## src/rtl/auto_pilot.sv

```systemverilog
// Wall-following autopilot: settles on a stable detector reading, picks a
// direction by hand rule, drives turns/steps and recovers from stalled turns.
module auto_pilot #(
  parameter int HAND         = 0,
  parameter int SETTLE_CYC   = 16,
  parameter int STEP_CYC     = 1000,
  parameter int TURN_TIMEOUT = 256,
  parameter int BACKOFF_CYC  = 64,
  parameter int STUCK_LIMIT  = 3,
  parameter int BARRIER_EN   = 1
) (
  input  logic       clk,
  input  logic       rst,
  input  logic       enable,
  input  logic       moving,
  input  logic       is_turning,
  input  logic [3:0] detector,
  output logic       move_forward,
  output logic       move_backward,
  output logic       trigger_turn_left,
  output logic       trigger_turn_right,
  output logic       trigger_turn_back,
  output logic       place_barrier_signal,
  output logic       destroy_barrier_signal
);

  localparam int SW = $clog2(SETTLE_CYC + 1);
  localparam int FW = $clog2(STEP_CYC + 1);
  localparam int TW = $clog2(TURN_TIMEOUT + 1);
  localparam int BW = $clog2(BACKOFF_CYC + 1);
  localparam int KW = $clog2(STUCK_LIMIT + 1);

  localparam logic [SW-1:0] SETTLE_LAST  = SW'(SETTLE_CYC - 1);
  localparam logic [FW-1:0] STEP_LAST    = FW'(STEP_CYC - 1);
  localparam logic [TW-1:0] TIMEOUT_LAST = TW'(TURN_TIMEOUT - 1);
  localparam logic [BW-1:0] BACKOFF_LAST = BW'(BACKOFF_CYC - 1);
  localparam logic [KW-1:0] STUCK_LAST   = KW'(STUCK_LIMIT - 1);

  typedef enum logic [2:0] {
    IDLE,
    SETTLE,
    DECIDE,
    TURN_WAIT,
    FORWARD,
    BACKOFF
  } state_t;

  state_t        state;
  logic [SW-1:0] settle_cnt;
  logic [FW-1:0] fwd_cnt;
  logic [TW-1:0] turn_cnt;
  logic [BW-1:0] back_cnt;
  logic [KW-1:0] stuck_cnt;
  logic [2:0]    prev_det;
  logic          back_pending;
  logic          rose;

  logic front_open;
  logic side_open;
  logic other_open;
  logic unused_det_back;

  assign front_open      = ~detector[0];
  assign side_open       = (HAND == 0) ? ~detector[2] : ~detector[1];
  assign other_open      = (HAND == 0) ? ~detector[1] : ~detector[2];
  assign unused_det_back = detector[3];

  always_ff @(posedge clk) begin
    if (rst) begin
      state                  <= IDLE;
      settle_cnt             <= '0;
      fwd_cnt                <= '0;
      turn_cnt               <= '0;
      back_cnt               <= '0;
      stuck_cnt              <= '0;
      prev_det               <= '0;
      back_pending           <= 1'b0;
      rose                   <= 1'b0;
      move_forward           <= 1'b0;
      move_backward          <= 1'b0;
      trigger_turn_left      <= 1'b0;
      trigger_turn_right     <= 1'b0;
      trigger_turn_back      <= 1'b0;
      place_barrier_signal   <= 1'b0;
      destroy_barrier_signal <= 1'b0;
    end else begin
      prev_det               <= detector[2:0];
      trigger_turn_left      <= 1'b0;
      trigger_turn_right     <= 1'b0;
      trigger_turn_back      <= 1'b0;
      place_barrier_signal   <= 1'b0;
      destroy_barrier_signal <= 1'b0;

      if (!enable) begin
        state         <= IDLE;
        move_forward  <= 1'b0;
        move_backward <= 1'b0;
        back_pending  <= 1'b0;
        rose          <= 1'b0;
        settle_cnt    <= '0;
      end else begin
        case (state)
          IDLE: begin
            state      <= SETTLE;
            settle_cnt <= '0;
          end

          SETTLE: begin
            if (detector[2:0] != prev_det || moving) begin
              settle_cnt <= '0;
            end else if (settle_cnt == SETTLE_LAST) begin
              state <= DECIDE;
            end else begin
              settle_cnt <= settle_cnt + SW'(1);
            end
          end

          DECIDE: begin
            settle_cnt <= '0;
            if (side_open) begin
              if (HAND == 0) trigger_turn_right <= 1'b1;
              else           trigger_turn_left  <= 1'b1;
              stuck_cnt <= '0;
              turn_cnt  <= '0;
              rose      <= 1'b0;
              state     <= TURN_WAIT;
            end else if (front_open) begin
              stuck_cnt    <= '0;
              fwd_cnt      <= '0;
              move_forward <= 1'b1;
              state        <= FORWARD;
            end else if (other_open) begin
              if (HAND == 0) trigger_turn_left  <= 1'b1;
              else           trigger_turn_right <= 1'b1;
              stuck_cnt <= '0;
              turn_cnt  <= '0;
              rose      <= 1'b0;
              state     <= TURN_WAIT;
            end else if (stuck_cnt == STUCK_LAST) begin
              destroy_barrier_signal <= 1'b1;
              stuck_cnt              <= '0;
              fwd_cnt                <= '0;
              move_forward           <= 1'b1;
              state                  <= FORWARD;
            end else begin
              // With barriers, the turn-back pulse is issued from TURN_WAIT one
              // cycle later so the two pulses never overlap.
              stuck_cnt <= stuck_cnt + KW'(1);
              turn_cnt  <= '0;
              rose      <= 1'b0;
              state     <= TURN_WAIT;
              if (BARRIER_EN != 0) begin
                place_barrier_signal <= 1'b1;
                back_pending         <= 1'b1;
              end else begin
                trigger_turn_back <= 1'b1;
              end
            end
          end

          TURN_WAIT: begin
            if (back_pending) begin
              trigger_turn_back <= 1'b1;
              back_pending      <= 1'b0;
              turn_cnt          <= '0;
            end else if (!rose) begin
              if (is_turning) begin
                rose <= 1'b1;
              end else if (turn_cnt == TIMEOUT_LAST) begin
                back_cnt      <= '0;
                move_backward <= 1'b1;
                state         <= BACKOFF;
              end else begin
                turn_cnt <= turn_cnt + TW'(1);
              end
            end else if (!is_turning) begin
              rose         <= 1'b0;
              fwd_cnt      <= '0;
              move_forward <= 1'b1;
              state        <= FORWARD;
            end
          end

          FORWARD: begin
            if (detector[0] || fwd_cnt == STEP_LAST) begin
              move_forward <= 1'b0;
              settle_cnt   <= '0;
              state        <= SETTLE;
            end else begin
              fwd_cnt <= fwd_cnt + FW'(1);
            end
          end

          BACKOFF: begin
            if (back_cnt == BACKOFF_LAST) begin
              move_backward <= 1'b0;
              settle_cnt    <= '0;
              state         <= SETTLE;
            end else begin
              back_cnt <= back_cnt + BW'(1);
            end
          end

          default: state <= IDLE;
        endcase
      end
    end
  end

endmodule
```

## config.mk

```make
export PLATFORM = ihp-sg13g2
export DESIGN_NAME = auto_pilot
export DESIGN_NICKNAME = d
export VERILOG_FILES = /design/src/rtl/auto_pilot.sv
export SDC_FILE = /design/constraint.sdc
export NUM_CORES = 1
export LEC_CHECK = 0
export BUFFER_PORTS_ARGS = -buffer_cell sg13g2_buf_2
export CAP_MARGIN = 30
export CORE_MARGIN = 20
export CORE_UTILIZATION = 45
export DETAILED_ROUTE_END_ITERATION = 8
export PLACE_DENSITY = 0.63
export RECOVER_POWER = 25
export SYNTH_ARGS = -nofsm -noshare
export SYNTH_HDL_FRONTEND = slang
export SYNTH_SLANG_ARGS = --single-unit
export TNS_END_PERCENT = 5
```

## constraint.sdc

```tcl
create_clock -name clk -period 2.67 [get_ports clk]
set_input_delay 0.1335 -clock clk [delete_from_list [all_inputs] [get_ports clk]]
set_output_delay 0.1335 -clock clk [all_outputs]
set_load 0.01 [all_outputs]
```

; ---- After elaboration in Yosys (flattened, before gate mapping)
; Cells that the tools add are included.
; Widths: inputs -> output; s select.
[op_classes]
n_mux = 79
n_reduce_logical = 23
bitwise = 6
n_addsub = 5
eq_ne = 35
[ops]
columns = operator, n
row1 = $mux 10, 8
row2 = $mux 9, 8
row3 = $mux 3, 13
row4 = $mux 7, 5
row5 = $ne 2x2->1 const B, 15
row6 = $pmux 10 s3, 1
row7 = $mux 1, 28
row8 = $ne 3x3->1 const B, 8
row9 = $reduce_and 7->1, 3
row10 = $mux 5, 4
row11 = $pmux 5 s4, 1
row12 = $pmux 3 s6, 1
row13 = $pmux 9 s2, 1
row14 = $pmux 7 s2, 1
row15 = $add 10x1->10 const B, 1
row16 = $eq 10x10->1 const B, 1
row17 = $add 9x1->9 const B, 1
row18 = $eq 9x8->1 const B, 1
row19 = $reduce_and 9->1, 1
row20 = $mux 2, 4
row21 = $reduce_and 4->1, 2
row22 = $reduce_and 8->1, 1
row23 = $add 7x1->7 const B, 1
row24 = $eq 7x6->1 const B, 1
row25 = 24 further kinds, 37
[word_totals]
register_bits = 48
inputBits = 9
output_inout_bits = 7
wordCells = 164

; ---- Logic depth before layout (Yosys ltp)
; Gate-level depths: netlist (run 1).
[depth]
word_depth = 6
depth_mapped = 8
depth_no_buf = 5

; ---- Worst setup path after synthesis (run 1)
; No wires, ideal clock.
[synth_timing]
kind = register to register
start = reg turn_cnt[0]
end = reg back_cnt[5]
arrival_time_ns = 1.061
synth_period_minus_slack_ns = 1.183
stages_incl_launch_ff = 7
setup_slack_ns = 1.487
cell_sequence = dfrbpq_1 -> nand4_1 -> nor4_2 -> a22oi_1 -> buf_4 -> nor3_1 -> o21ai_1
[synth_between]
elab_chain_len = 3
[synth_lines]
columns = item, line
row1 = from (decl), 51  ; logic [TW-1:0] turn_cnt;
row2 = from (signal assigned), 174  ; turn_cnt <= turn_cnt + TW'(1);
row3 = $eq 9x8->1, 169  ; end else if (turn_cnt == TIMEOUT_LAST) begin
row4 = $ne 2x2->1 (no source line), n/a
row5 = $reduce_and 7->1 (no source line), n/a
row6 = to (signal assigned), 200  ; back_cnt <= back_cnt + BW'(1);
row7 = to (decl), 52  ; logic [BW-1:0] back_cnt;
; No other way between the ends.
; A chain may end at the register's enable or synchronous reset.

; ---- Worst setup path after layout (run 1)
[layout_timing]
start = reg state[1]
end = reg turn_cnt[7]
[layout_between]
elab_chain_len = 3
elab_cells_between_ends = 10
cone_classes = 7 x eq/ne / 1 x mux / 2 x reduce/logical
[layout_lines]
columns = item, line
row1 = from (decl), 48  ; state_t state;
row2 = from (signal assigned), 70  ; state <= IDLE;
row3 = from (signal assigned), 95  ; state <= IDLE;
row4 = from (signal assigned), 104  ; state <= SETTLE;
row5 = $eq 3x2->1, 102  ; case (state)
row6 = $ne 4x4->1 (no source line) (tied with other cells), n/a
row7 = $reduce_and 7->1 (no source line), n/a
; Parallel ways exist; a longest one is shown, timed or not.

==> results of run 1 <==
## layer usage
metal   GRT usage [%]  part of all wire (%)
Metal5              0                     0
Metal4              0                   4.7
Metal3           9.02                    46
Metal2           13.7                    49
## flip-flops by register name, summed over array words and instances (netlist names)
signal / count
rose: 1
stuck_cnt: 2
fwd_cnt: 10
move_backward: 1
trigger_turn_back: 1
settle_cnt: 5
state: 3
prev_det: 3
trigger_turn_left: 1
destroy_barrier_signal: 1
move_forward: 1
place_barrier_signal: 1
trigger_turn_right: 1
back_cnt: 7
turn_cnt: 9
back_pending: 1
## power by group
group,switching (W),internal (W),total [W]
registers,0.00000106,0.000972,0.000973
logic,0.0000286,0.0000110,0.0000397
clock network,0.000149,0.000124,0.000273
total,0.000179,0.00111,0.00129
## final timing paths
check	end	cells past startpoint	slack (ps)
worst max-delay path	turn_cnt[7]$_SDFFE_PP0P_	5	1170
worst max register to register	turn_cnt[7]$_SDFFE_PP0P_	5	1170
worst min-delay path	trigger_turn_right$_SDFF_PP0_	2	60
worst min register to register	back_cnt[6]$_SDFFE_PP0P_	2	290
## kinds of logic (layout without fill, tap and decap cells)
family                    after synthesis  in the layout
AOI/OAI and AO/OA                      82             82
xor gates and xnor gates                4              4
buffers and inverters                  38             56
DFF                                    48             48
muxes                                   1              1
other                                   1             48
and+or+nand+nor                       166            166
## placed cells by master (no fill, tap or decap), drive strengths merged, types with 10 or more instances in the layout
cell type / Yosys / final
dfrbpq: 48 / 48
nor2: 33 / 33
nor2b: 13 / 13
nor4: 11 / 11
a22oi: 10 / 10
nand2: 26 / 26
inv: 23 / 23
nand4: 10 / 10
a21oi: 28 / 28
nor3: 13 / 13
tiehi: 1 / 48
nand3: 20 / 20
buf: 15 / 33
o21ai: 33 / 33
## layout make-up
cell class | instances | area, um2 | area share, %
clock buffer | 9 | 131 | 2.34
sequential | 48 | 2350 | 42.2
inverter | 23 | 125 | 2.25
tie | 48 | 348 | 6.25
timing repair buffer | 24 | 185 | 3.32
multi-input combinational | 253 | 2430 | 43.7
## critical path: cells and delay by family, from the launching register on
family	cells	cell delay, ps
simple gates	4	1020
compound gates	1	90
flops	1	270
## through the flow
step,area (um2),instances,hold WS [ps]
floorplan,5400,387,189
global placement,5460,396,274
detailed placement,5460,396,275
CTS,5590,405,53.3
global route,5580,405,50.7
finish,5580,405,63.9
==> PnR_summary.wiki, run 1 <==
{| class="wikitable"
! Metric !! Value
|-
| Main area contributors after synthesis || sg13g2_dfrbpq_1 (47%), sg13g2_o21ai_1 (5.9%), sg13g2_a21oi_1 (5.0%), sg13g2_nor2_1 (4.7%), sg13g2_nand2_1 (3.7%)
|-
| TAP cells || 0
|-
| Number of levels the H-tree was split into || 3
|-
| Number of nets with antenna violations after detailed routing || 0
|-
| Setup Fix Bufs, Post-CTS || 0
|-
| Clk Tree Root Cell || sg13g2_buf_4
|-
| Die outline area || around 21000 um2
|-
| Core area || roughly 11000 um2
|-
| Layout-stage area growth over the synthesis result || 10.3%
|-
| Critical path capture point type || flip-flop
|-
| Total power density per cell area || about 230 nW/um2
|-
| Via density per instance || approximately 6.1
|-
| Source of the worst register-to-register timing path || state[1]$_SDFFE_PP0P_
|-
| Startpoint of the tightest hold check path || detector[2]
|-
| Proportion of layout cells with a drive suffix above 1 || approximately 4.7%
|-
| Sequential element share of the synthesized area || around 47%
|-
| Crit path DAT || ~1600 ps
|-
| Total of cells resized after clock tree synthesis || 0
|-
| Floorplan row count || 27
|-
| Final core occ || between 50 and 60%
|-
| Required time reported for the critical path endpoint || between 2000 and 3000 ps
|-
| Prevailing post-synth register cell || sg13g2_dfrbpq_1
|-
| Total routing usage reported by global routing || ~5.5%
|-
| Area share of and/or/nand/nor cells after synthesis || about 30%
|-
| Total via count after detailed routing || 2464
|-
| Top-level I/O count || 16
|-
| Antenna violations before repair || 0
|-
| Drt initial violations || about 120
|-
| Final max-slew violation count || 0
|-
| Final setup violation count || 0
|-
| Xor/xnor cell area share of the yosys netlist || between 1 and 1.5%
|-
| Count leader, synth || sg13g2_dfrbpq_1
|-
| CP Launch Point || state[1]$_SDFFE_PP0P_
|-
| Number of max-fanout violations in the final report || 0
|-
| Clk Latency, worst-skew pair || 230 ps
|-
| Leakage Power || around 340 nW
|-
| Vias in the first global route || around 2400
|-
| Synthesized flop and latch total || 48
|-
| Post-synthesis area per instance || approximately 15 um2
|-
| Die extent in y || about 150 um
|-
| CP Max Fanout || 8
|-
| Maximum number of buffers from clock root to sink || 2
|-
| Clock sinks || 48
|-
| Sum of negative setup slack || 0 ps
|-
| Power, Total || roughly 0.0013 W
|-
| # port buffers || 14
|-
| DRC || 0
|-
| Unrepaired setup endpoints after global routing || false
|-
| Largest stage delay on the critical path || roughly 370 ps
|-
| Multiplexer area fraction after synthesis || less than 1%
|-
| Number of search-and-repair iterations in the first detailed-routing pass || 4
|-
| Final number of hold-violating endpoints || 0
|-
| Maximum frequency from static timing analysis || between 600 and 700 MHz
|-
| Startpoint type of the worst setup path || flip-flop
|-
| Die span in x || ~150 um
|-
| Share of the synthesized area in the top cell type || between 40 and 50%
|-
| GRT overflow || 0
|-
| Cell taking the most area after synthesis || sg13g2_dfrbpq_1
|-
| Final HPWL from detailed placement || between 6 and 7 mm
|-
| Type of the worst min-delay path || primary input to flip-flop
|-
| Post-Place Setup Slack || 1180 ps
|-
| Yosys synthesis warning count || 1
|-
| Synth cell count leaders || sg13g2_dfrbpq_1 (48), sg13g2_nor2_1 (33), sg13g2_o21ai_1 (33), sg13g2_a21oi_1 (28), sg13g2_nand2_1 (26)
|-
| Routability congestion estimate from global placement || around 0.46
|-
| Classification of the worst setup path || flip-flop to flip-flop
|-
| Fill cells || 658
|-
| CTS clk-pin slew, worst paths || 50 ps
|-
| Routed wl Metal3 || 3.85 mm
|-
| Max-Slew Margin vs Limit || between 80% and 90%
|-
| Initial cell density of the core || between 40 and 50%
|-
| Final layout net count || ~420
|-
| Worst-margin pin slew || roughly 460 ps
|-
| Final clock skew || 3.65 ps
|-
| Number of maximum-capacitance violations || 0
|-
| Largest family of logic cells by synthesized area || simple AND/OR/NAND/NOR gates
|-
| Worst vdd ir || roughly 3200 uV
|-
| Metal2 routed wirelength after detailed routing || 4.14 mm
|-
| Final wirelength || roughly 8.4 mm
|-
| Netlist area before placement || between 5000 and 6000 um2
|-
| Cell-by-cell listing of the critical path || nand3b_1 > nor4_1 > nor2b_2 > a21oi_1 > nor2_1
|-
| Count of inserted antenna diode cells || 0
|-
| Least setup slack across all paths after layout || approximately 1200 ps
|-
| Number of CTS-inserted buffers || 9
|-
| Maximum number of pins on one net before global-route repair || 9
|-
| Wire length of the first global-routing pass || between 10 and 15 mm
|-
| CTS hold repair buffers || 0
|-
| Min Tclk post-route || 1500 ps
|-
| Count of distinct cell types in the synthesized netlist || 32
|-
| Period Utilization, post-route || between 50 and 60%
|-
| Complex-gate fraction of the synthesized area || approximately 16%
|-
| Routed wire per std cell || a little over 20 um
|-
| Cell count after synthesis || 340
|-
| Metal4 routed wirelength || about 400 um
|-
| Clock tree from TritonCTS || built
|-
| Result of the run || finished, final reports clean
|-
| Critical Path Slowest Stage Cell || sg13g2_nor4_1
|}
Power figures use the tool's default switching activity.
==> inputs of run 2 (changes only) <==
==> constraint.sdc (replaced) <==
create_clock -name clk -period 1.4 [get_ports clk]
set_input_delay 0.07 -clock clk [delete_from_list [all_inputs] [get_ports clk]]
set_output_delay 0.07 -clock clk [all_outputs]
set_load 0.01 [all_outputs]
==> run 2 against run 1 <==
Combinational power rose by 100%. Critical path depth rose by 1. Critical path type unchanged. First-iteration DRC count rose by 29%. Clock skew rose by 3.6 ps. Highest routed layer unchanged. Count of clock-buffer cells in the layout did not move. Global-route usage rose by 0.15 points. Flip-flop and latch count did not move. Power rose by 91%. Cell count rose by 5.4%. Clock power rose by 92%. Worst setup slack got worse by 1100 ps.
==> PnR_summary.wiki, run 2 (synthesis results as in run 1) <==
{| class="wikitable"
! Metric !! Value
|-
| Least setup slack across all paths after layout || 104 ps
|-
| Final setup violation count || 0
|-
| Type of the worst min-delay path || primary input to flip-flop
|-
| Startpoint of the tightest hold check path || is_turning
|-
| Maximum frequency from static timing analysis || around 770 MHz
|-
| Clk Latency, worst-skew pair || between 200 and 250 ps
|-
| Maximum number of pins on one net before global-route repair || 9
|-
| Worst-case hold path end point || rose$_SDFFE_PP0P_
|-
| Final layout net count || about 440
|-
| Reg-to-Reg End || back_cnt[0]$_SDFFE_PP0P_
|-
| Required time reported for the critical path endpoint || around 1500 ps
|-
| Total routing usage reported by global routing || 5.69%
|-
| Die span in x || 146 um
|-
| Number of maximum-capacitance violations || 0
|-
| Final wirelength || between 8 and 9 mm
|-
| Classification of the worst setup path || flip-flop to flip-flop
|-
| Floorplan row count || 27
|-
| Proportion of layout cells with a drive suffix above 1 || about 4.2%
|-
| Flip-flop count of the largest register after layout || 10
|-
| Net Switching || 0.000347 W
|-
| Vias in the first global route || between 2000 and 2500
|-
| Critical path capture point type || flip-flop
|-
| Switching share of power || 14.1%
|-
| Total via count after detailed routing || about 2500
|-
| Layout-stage area growth over the synthesis result || 13.7%
|-
| Period Utilization, post-route || between 90 and 100%
|-
| Die extent in y || between 100 and 150 um
|-
| Antenna violations before repair || 0
|-
| Source of the worst register-to-register timing path || turn_cnt[3]$_SDFFE_PP0P_
|-
| Leading cell types in the layout, fill and taps excluded || sg13g2_dfrbpq_1 (48), sg13g2_tiehi (48), sg13g2_buf_1 (40), sg13g2_nor2_1 (33), sg13g2_o21ai_1 (33)
|-
| Worst vdd ir || between 3000 and 4000 uV
|-
| Via density per instance || a little under 6
|-
| CTS clk-pin slew, worst paths || roughly 40 ps
|-
| Final HPWL from detailed placement || approximately 6.5 mm
|-
| Min Tclk post-route || approximately 1300 ps
|-
| Hold-critical path depth || 3
|-
| Core area || ~11000 um2
|-
| Cell-by-cell listing of the critical path || nand4_1 > nor4_2 > a22oi_1 > buf_1 > o21ai_1 > a21oi_1
|-
| P_int || approximately 0.0021 W
|-
| Number of max-fanout violations in the final report || 0
|-
| TAP cells || 0
|-
| Register with the most flip-flops || fwd_cnt
|-
| Count of inserted antenna diode cells || 0
|-
| Clock sinks || 48
|-
| Power, Total || between 0.002 and 0.0025 W
|-
| Clk Tree Root Cell || sg13g2_buf_4
|-
| Startpoint type of the worst setup path || flip-flop
|-
| Number of levels the H-tree was split into || 3
|-
| Final max-slew violation count || 0
|-
| Share of power burned in the clock network || a little over a fifth
|-
| Wire length of the first global-routing pass || about 14 mm
|-
| Critical Path Slowest Stage Cell || sg13g2_nor4_2
|-
| GRT overflow || 0
|-
| Number of CTS-inserted buffers || 9
|-
| Worst R2R Setup Slack || between 100 and 150 ps
|-
| Unrepaired setup endpoints after global routing || true
|-
| Die outline area || around 21000 um2
|-
| Final Hold Slack || about 66 ps
|-
| Max-Slew Margin vs Limit || between 90% and 100%
|-
| Number of search-and-repair iterations in the first detailed-routing pass || 4
|-
| Post-route design area || about 5800 um2
|-
| Final clock skew || between 7 and 8 ps
|-
| Routed wire per std cell || around 20 um
|-
| Leakage Power || 326 nW
|-
| Post-Place Setup Slack || between 70 and 80 ps
|-
| Clock tree from TritonCTS || built
|-
| Portion of total power attributed to combinational logic || 3.3%
|-
| Standard cell area after detailed placement || between 5000 and 6000 um2
|-
| Result of the run || finished, final reports clean
|-
| Final number of hold-violating endpoints || 0
|-
| # port buffers || 14
|-
| Registers with the most flip-flops || fwd_cnt: 10 flops, turn_cnt: 9 flops, back_cnt: 7 flops
|-
| Setup Fix Bufs, Post-CTS || 0
|-
| Initial cell density of the core || 46.9%
|-
| Crit path DAT || about 1400 ps
|-
| Proportion of power drawn by flip-flops and latches || roughly 75%
|-
| DRC || 0
|-
| Total power density per cell area || roughly 430 nW/um2
|-
| Worst-margin pin slew || 233 ps
|-
| Top-level I/O count || 16
|-
| Drt initial violations || 150
|-
| Reg2Reg Depth || 6
|-
| Largest stage delay on the critical path || approximately 250 ps
|-
| CP Max Fanout || 7
|-
| Number of nets with antenna violations after detailed routing || 0
|-
| Routability congestion estimate from global placement || ~0.46
|-
| Maximum number of buffers from clock root to sink || 2
|}
-- run 2: changes by cell type in the layout (fill, tap and decap cells not counted) --
cell                  delta
sg13g2_buf_1            +22
sg13g2_buf_2             -2
sg13g2_dlygate4sd3_1     +2
sg13g2_or2_1             -1
sg13g2_or2_2             +1
-- run 2: metal layers --
metal | track usage [%] | routed length, um | vias up
Metal4 | 0 | 186 | 0
Metal1 | - | - | 1369
Metal5 | 0 | 0 | -
Metal3 | 9.31 | 3960 | 44
Metal2 | 14.0 | 4430 | 1084
-- run 2: how the worst max path moves through the flow --
stage | startpoint | end | slack (ps) | cells past startpoint
finish | turn_cnt[3]$_SDFFE_PP0P_ | back_cnt[0]$_SDFFE_PP0P_ | 100 | 6
global route | state[1]$_SDFFE_PP0P_ | back_cnt[5]$_SDFFE_PP0P_ | -8 | 6
CTS | fwd_cnt[1]$_SDFFE_PP0P_ | fwd_cnt[1]$_SDFFE_PP0P_ | 60 | 6
detailed placement | fwd_cnt[1]$_SDFFE_PP0P_ | fwd_cnt[1]$_SDFFE_PP0P_ | 70 | 6
global placement | fwd_cnt[1]$_SDFFE_PP0P_ | fwd_cnt[1]$_SDFFE_PP0P_ | 110 | 6
floorplan | turn_cnt[0]$_SDFFE_PP0P_ | back_cnt[5]$_SDFFE_PP0P_ | 220 | 6
-- run 2: metrics by stage --
step	utilization, %	std cells	TNS [ps]
floorplan	-	387	0
global placement	52.0	416	0
detailed placement	52.0	416	0
CTS	53.5	427	0
global route	53.4	427	-21.4
finish	53.4	427	0
-- run 2: power groups by stage --
stage	logic, W	clock network [W]	registers, W
3_5_place_dp	0.0000765	0	0.00188
4_1_cts	0.0000801	0.000553	0.00185
2_1_floorplan	0.0000521	0	0.00188
5_1_grt	0.0000928	0.000588	0.00185
3_3_place_gp	0.0000769	0	0.00188
6_report	0.0000803	0.000525	0.00186
-- run 2: what timing repair did --
item / CTS / global route
hold buffers: 2 / 0
gates resized for setup: 0 / 1
setup endpoints to repair: 0 / 9
endpoints found under the hold margin: 2 / 0
-- run 2: cell type report --
| type | instances | area [um2] |
|---|---|---|
| clock buffer | 9 | 131 |
| fill | 637 | 5030 |
| inverter | 23 | 125 |
| multi-input combinational | 253 | 2440 |
| sequential | 48 | 2350 |
| tie | 48 | 348 |
| timing repair buffer | 46 | 359 |
-- run 2: worst max-delay path, delay by kind of cell, from the launching register on --
family	cells	cell delay, ps
simple gates	2	450
flops	1	230
buf+inv	1	160
compound gates	3	340
==> inputs of run 3 (changes only) <==
--- a/config.mk
+++ b/config.mk
@@ -5,11 +5,13 @@
 export SDC_FILE = /design/constraint.sdc
 export NUM_CORES = 1
 export LEC_CHECK = 0
+export ABC_AREA = 1
 export BUFFER_PORTS_ARGS = -buffer_cell sg13g2_buf_2
 export CAP_MARGIN = 30
 export CORE_MARGIN = 20
 export CORE_UTILIZATION = 45
 export DETAILED_ROUTE_END_ITERATION = 8
+export MAX_ROUTING_LAYER = Metal4
 export PLACE_DENSITY = 0.63
 export RECOVER_POWER = 25
 export SYNTH_ARGS = -nofsm -noshare
==> run 3 against run 2 <==
First-iteration DRC count shrank 61%. Register-to-register slack is essentially flat. Count of clock-buffer cells in the layout is the same. Die area shrank 3.1%. Critical path depth grew 4. Non-clock buffer count grew 12. Clock power grew 2%. Worst setup slack gained 9.4 ps. Critical path type unchanged.
==> PnR_summary.wiki, run 3 <==
{| class="wikitable"
! Metric !! Value
|-
| Reg-to-Reg End || turn_cnt[1]$_SDFFE_PP0P_
|-
| CP Max Fanout || 7
|-
| Startpoint type of the worst setup path || flip-flop
|-
| Clock tree from TritonCTS || built
|-
| Final setup violation count || 0
|-
| Die span in x || between 100 and 150 um
|-
| DRC || 0
|-
| Routability congestion estimate from global placement || 0.564
|-
| Crit path DAT || between 1000 and 1500 ps
|-
| Final Hold Slack || ~28 ps
|-
| Clk Tree Root Cell || sg13g2_buf_4
|-
| Count leader, synth || sg13g2_nand2_1
|-
| Final max-slew violation count || 0
|-
| Share of the synthesized area in the top cell type || ~49%
|-
| Netlist area before placement || approximately 4800 um2
|-
| Final HPWL from detailed placement || 5.86 mm
|-
| Synth cell count leaders || sg13g2_nand2_1 (62), sg13g2_inv_1 (51), sg13g2_dfrbpq_1 (48), sg13g2_nor2_1 (42), sg13g2_a21oi_1 (39)
|-
| Cell taking the most area after synthesis || sg13g2_dfrbpq_1
|-
| Final wirelength || 7.59 mm
|-
| Source of the worst register-to-register timing path || state[1]$_SDFFE_PP0P_
|-
| Flip-flop count of the largest register after layout || 10
|-
| Wire length of the first global-routing pass || about 13 mm
|-
| Vias in the first global route || between 2000 and 2500
|-
| Cell count after synthesis || 354
|-
| Final number of hold-violating endpoints || 0
|-
| Unrepaired setup endpoints after global routing || true
|-
| Required time reported for the critical path endpoint || ~1500 ps
|-
| Number of max-fanout violations in the final report || 0
|-
| GRT overflow || 0
|-
| Prevailing post-synth register cell || sg13g2_dfrbpq_1
|-
| Most common cell after layout, fill and taps aside || sg13g2_nand2_1
|-
| Yosys synthesis warning count || 1
|-
| Main area contributors after synthesis || sg13g2_dfrbpq_1 (49%), sg13g2_nand2_1 (9.3%), sg13g2_a21oi_1 (7.3%), sg13g2_nor2_1 (6.3%), sg13g2_inv_1 (5.7%)
|-
| Top cell family by delay on the critical path || simple AND/OR/NAND/NOR gates
|-
| Leading cell types in the layout, fill and taps excluded || sg13g2_nand2_1 (60), sg13g2_inv_1 (51), sg13g2_dfrbpq_1 (48), sg13g2_tiehi (48), sg13g2_buf_1 (48)
|-
| Top-level I/O count || 16
|-
| Result of the run || finished, final reports clean
|-
| Period Utilization, post-route || 91.9%
|-
| Maximum number of buffers from clock root to sink || 2
|-
| Number of CTS-inserted buffers || 9
|-
| Fill cells || between 600 and 700
|-
| Count of inserted antenna diode cells || 0
|-
| Number of search-and-repair iterations in the first detailed-routing pass || 4
|-
| Total routing usage reported by global routing || roughly 7.5%
|-
| Final clock skew || ~9 ps
|-
| Total number of cells along the worst setup path || 10
|-
| CP Launch Point || state[1]$_SDFFE_PP0P_
|-
| Number of maximum-capacitance violations || 0
|-
| Floorplan row count || 26
|-
| Critical path capture point type || flip-flop
|-
| Core area || around 10000 um2
|-
| Largest stage delay on the critical path || around 200 ps
|-
| Total via count after detailed routing || between 2000 and 2500
|-
| Via density per instance || approximately 5.2
|-
| CTS clk-pin slew, worst paths || around 50 ps
|-
| Number of levels the H-tree was split into || 3
|-
| Number of nets with antenna violations after detailed routing || 0
|-
| Initial cell density of the core || between 40% and 50%
|-
| Clock sinks || 48
|-
| Worst vdd ir || 6660 uV
|-
| Sequential element share of the synthesized area || between 40 and 50%
|-
| Antenna violations before repair || 0
|-
| Routed wire per std cell || about 16 um
|-
| Proportion of layout cells with a drive suffix above 1 || 8.21%
|-
| Capture point of the worst path || turn_cnt[1]$_SDFFE_PP0P_
|-
| Number of buffer and inverter instances along the worst setup path || 3
|-
| Cell type with the highest occurrence count on the critical path || sg13g2_inv_1
|-
| Worst-margin pin slew || around 240 ps
|-
| Final core occ || 56.9%
|-
| Sum of negative setup slack || 0 ps
|-
| Type of the worst min-delay path || primary input to flip-flop
|-
| Cell-by-cell listing of the critical path || inv_1 > nor2_1 > inv_1 > nor2_2 > nand2_1 > a21oi_1 > nand2_2 > inv_1 > nor2_1 > nor3_1
|-
| Die extent in y || 144 um
|-
| Synthesized flop and latch total || 48
|-
| Critical Path Slowest Stage Cell || sg13g2_dfrbpq_1
|-
| Worst R2R Setup Slack || 110 ps
|-
| Total power density per cell area || 440 nW/um2
|-
| Final layout net count || roughly 470
|-
| Registers with the most flip-flops || fwd_cnt: 10 flops, turn_cnt: 9 flops, back_cnt: 7 flops
|-
| Max-Slew Margin vs Limit || 90.3%
|-
| Maximum number of pins on one net before global-route repair || 9
|-
| Min Tclk post-route || roughly 1300 ps
|-
| Classification of the worst setup path || flip-flop to flip-flop
|-
| Maximum frequency from static timing analysis || 778 MHz
|-
| # port buffers || 14
|-
| Layout-stage area growth over the synthesis result || 19.0%
|-
| Die outline area || about 21000 um2
|-
| Clk Latency, worst-skew pair || around 240 ps
|-
| Register with the most flip-flops || fwd_cnt
|-
| Reg2Reg Depth || 10
|-
| Drt initial violations || between 50 and 60
|-
| TAP cells || 0
|-
| Leakage Power || about 290 nW
|-
| Count of distinct cell types in the synthesized netlist || 24
|-
| Post-synthesis area per instance || roughly 14 um2
|}
-- run 3: area by class of cell --
class,instances,area (um2),share of cell area [%]
flip-flops and latches,48,2350,40.8
repair buffers,58,459,7.96
clock buffers,9,131,2.27
multi-input cells,248,2190,38.0
inverters,52,285,4.94
tie cells,48,348,6.04
-- run 3: how the worst min path moves through the flow --
stage,cells after the start,start,to
finish,2,rst,prev_det[2]$_SDFF_PP0_
global route,2,rst,prev_det[0]$_SDFF_PP0_
CTS,3,detector[1],prev_det[1]$_SDFF_PP0_
detailed placement,2,detector[1],trigger_turn_left$_SDFF_PP0_
global placement,2,detector[1],trigger_turn_left$_SDFF_PP0_
floorplan,1,detector[1],trigger_turn_left$_SDFF_PP0_
-- run 3: timing repair --
item	in CTS	in global routing
setup endpoints to repair	0	32
setup buffers	0	5
endpoints found under the hold margin	2	0
hold buffers	2	0
resized for setup	0	13
-- run 3: routing by layer --
metal	wire (um)	track usage [%]	up-vias
Metal1	-	-	1362
Metal2	3840	12.7	1002
Metal3	3590	9.33	31
Metal4	154	0	0
Metal5	0	-	-
-- run 3: through the flow --
step / power, W / worst slack [ps] / cell area [um2] / cells
after floorplan: 0.00198 / 126 / 5190 / 401
after global placement: 0.00202 / 22.1 / 5530 / 447
after CTS: 0.00256 / 3.48 / 5690 / 458
after global routing: 0.00263 / -17.6 / 5770 / 463
after detailed placement: 0.00202 / 20.2 / 5530 / 447
final: 0.00254 / 114 / 5770 / 463
-- run 3: kinds of logic after synthesis --
family | after synthesis | share of synthesized area (%)
buffers and inverters | 57 | 6.97
flip-flops | 48 | 48.5
AND/OR/NAND/NOR | 191 | 32.9
XOR/XNOR | 5 | 1.50
AO/OA/AOI/OAI | 52 | 9.96
other | 1 | 0.150
-- run 3: report_power, final --
| group | internal (W) | total [W] | switching (W) |
|---|---|---|---|
| combinational | 0.0000428 | 0.000130 | 0.0000870 |
| sequential | 0.00187 | 0.00187 | 0.00000645 |
| clock | 0.000237 | 0.000537 | 0.000300 |
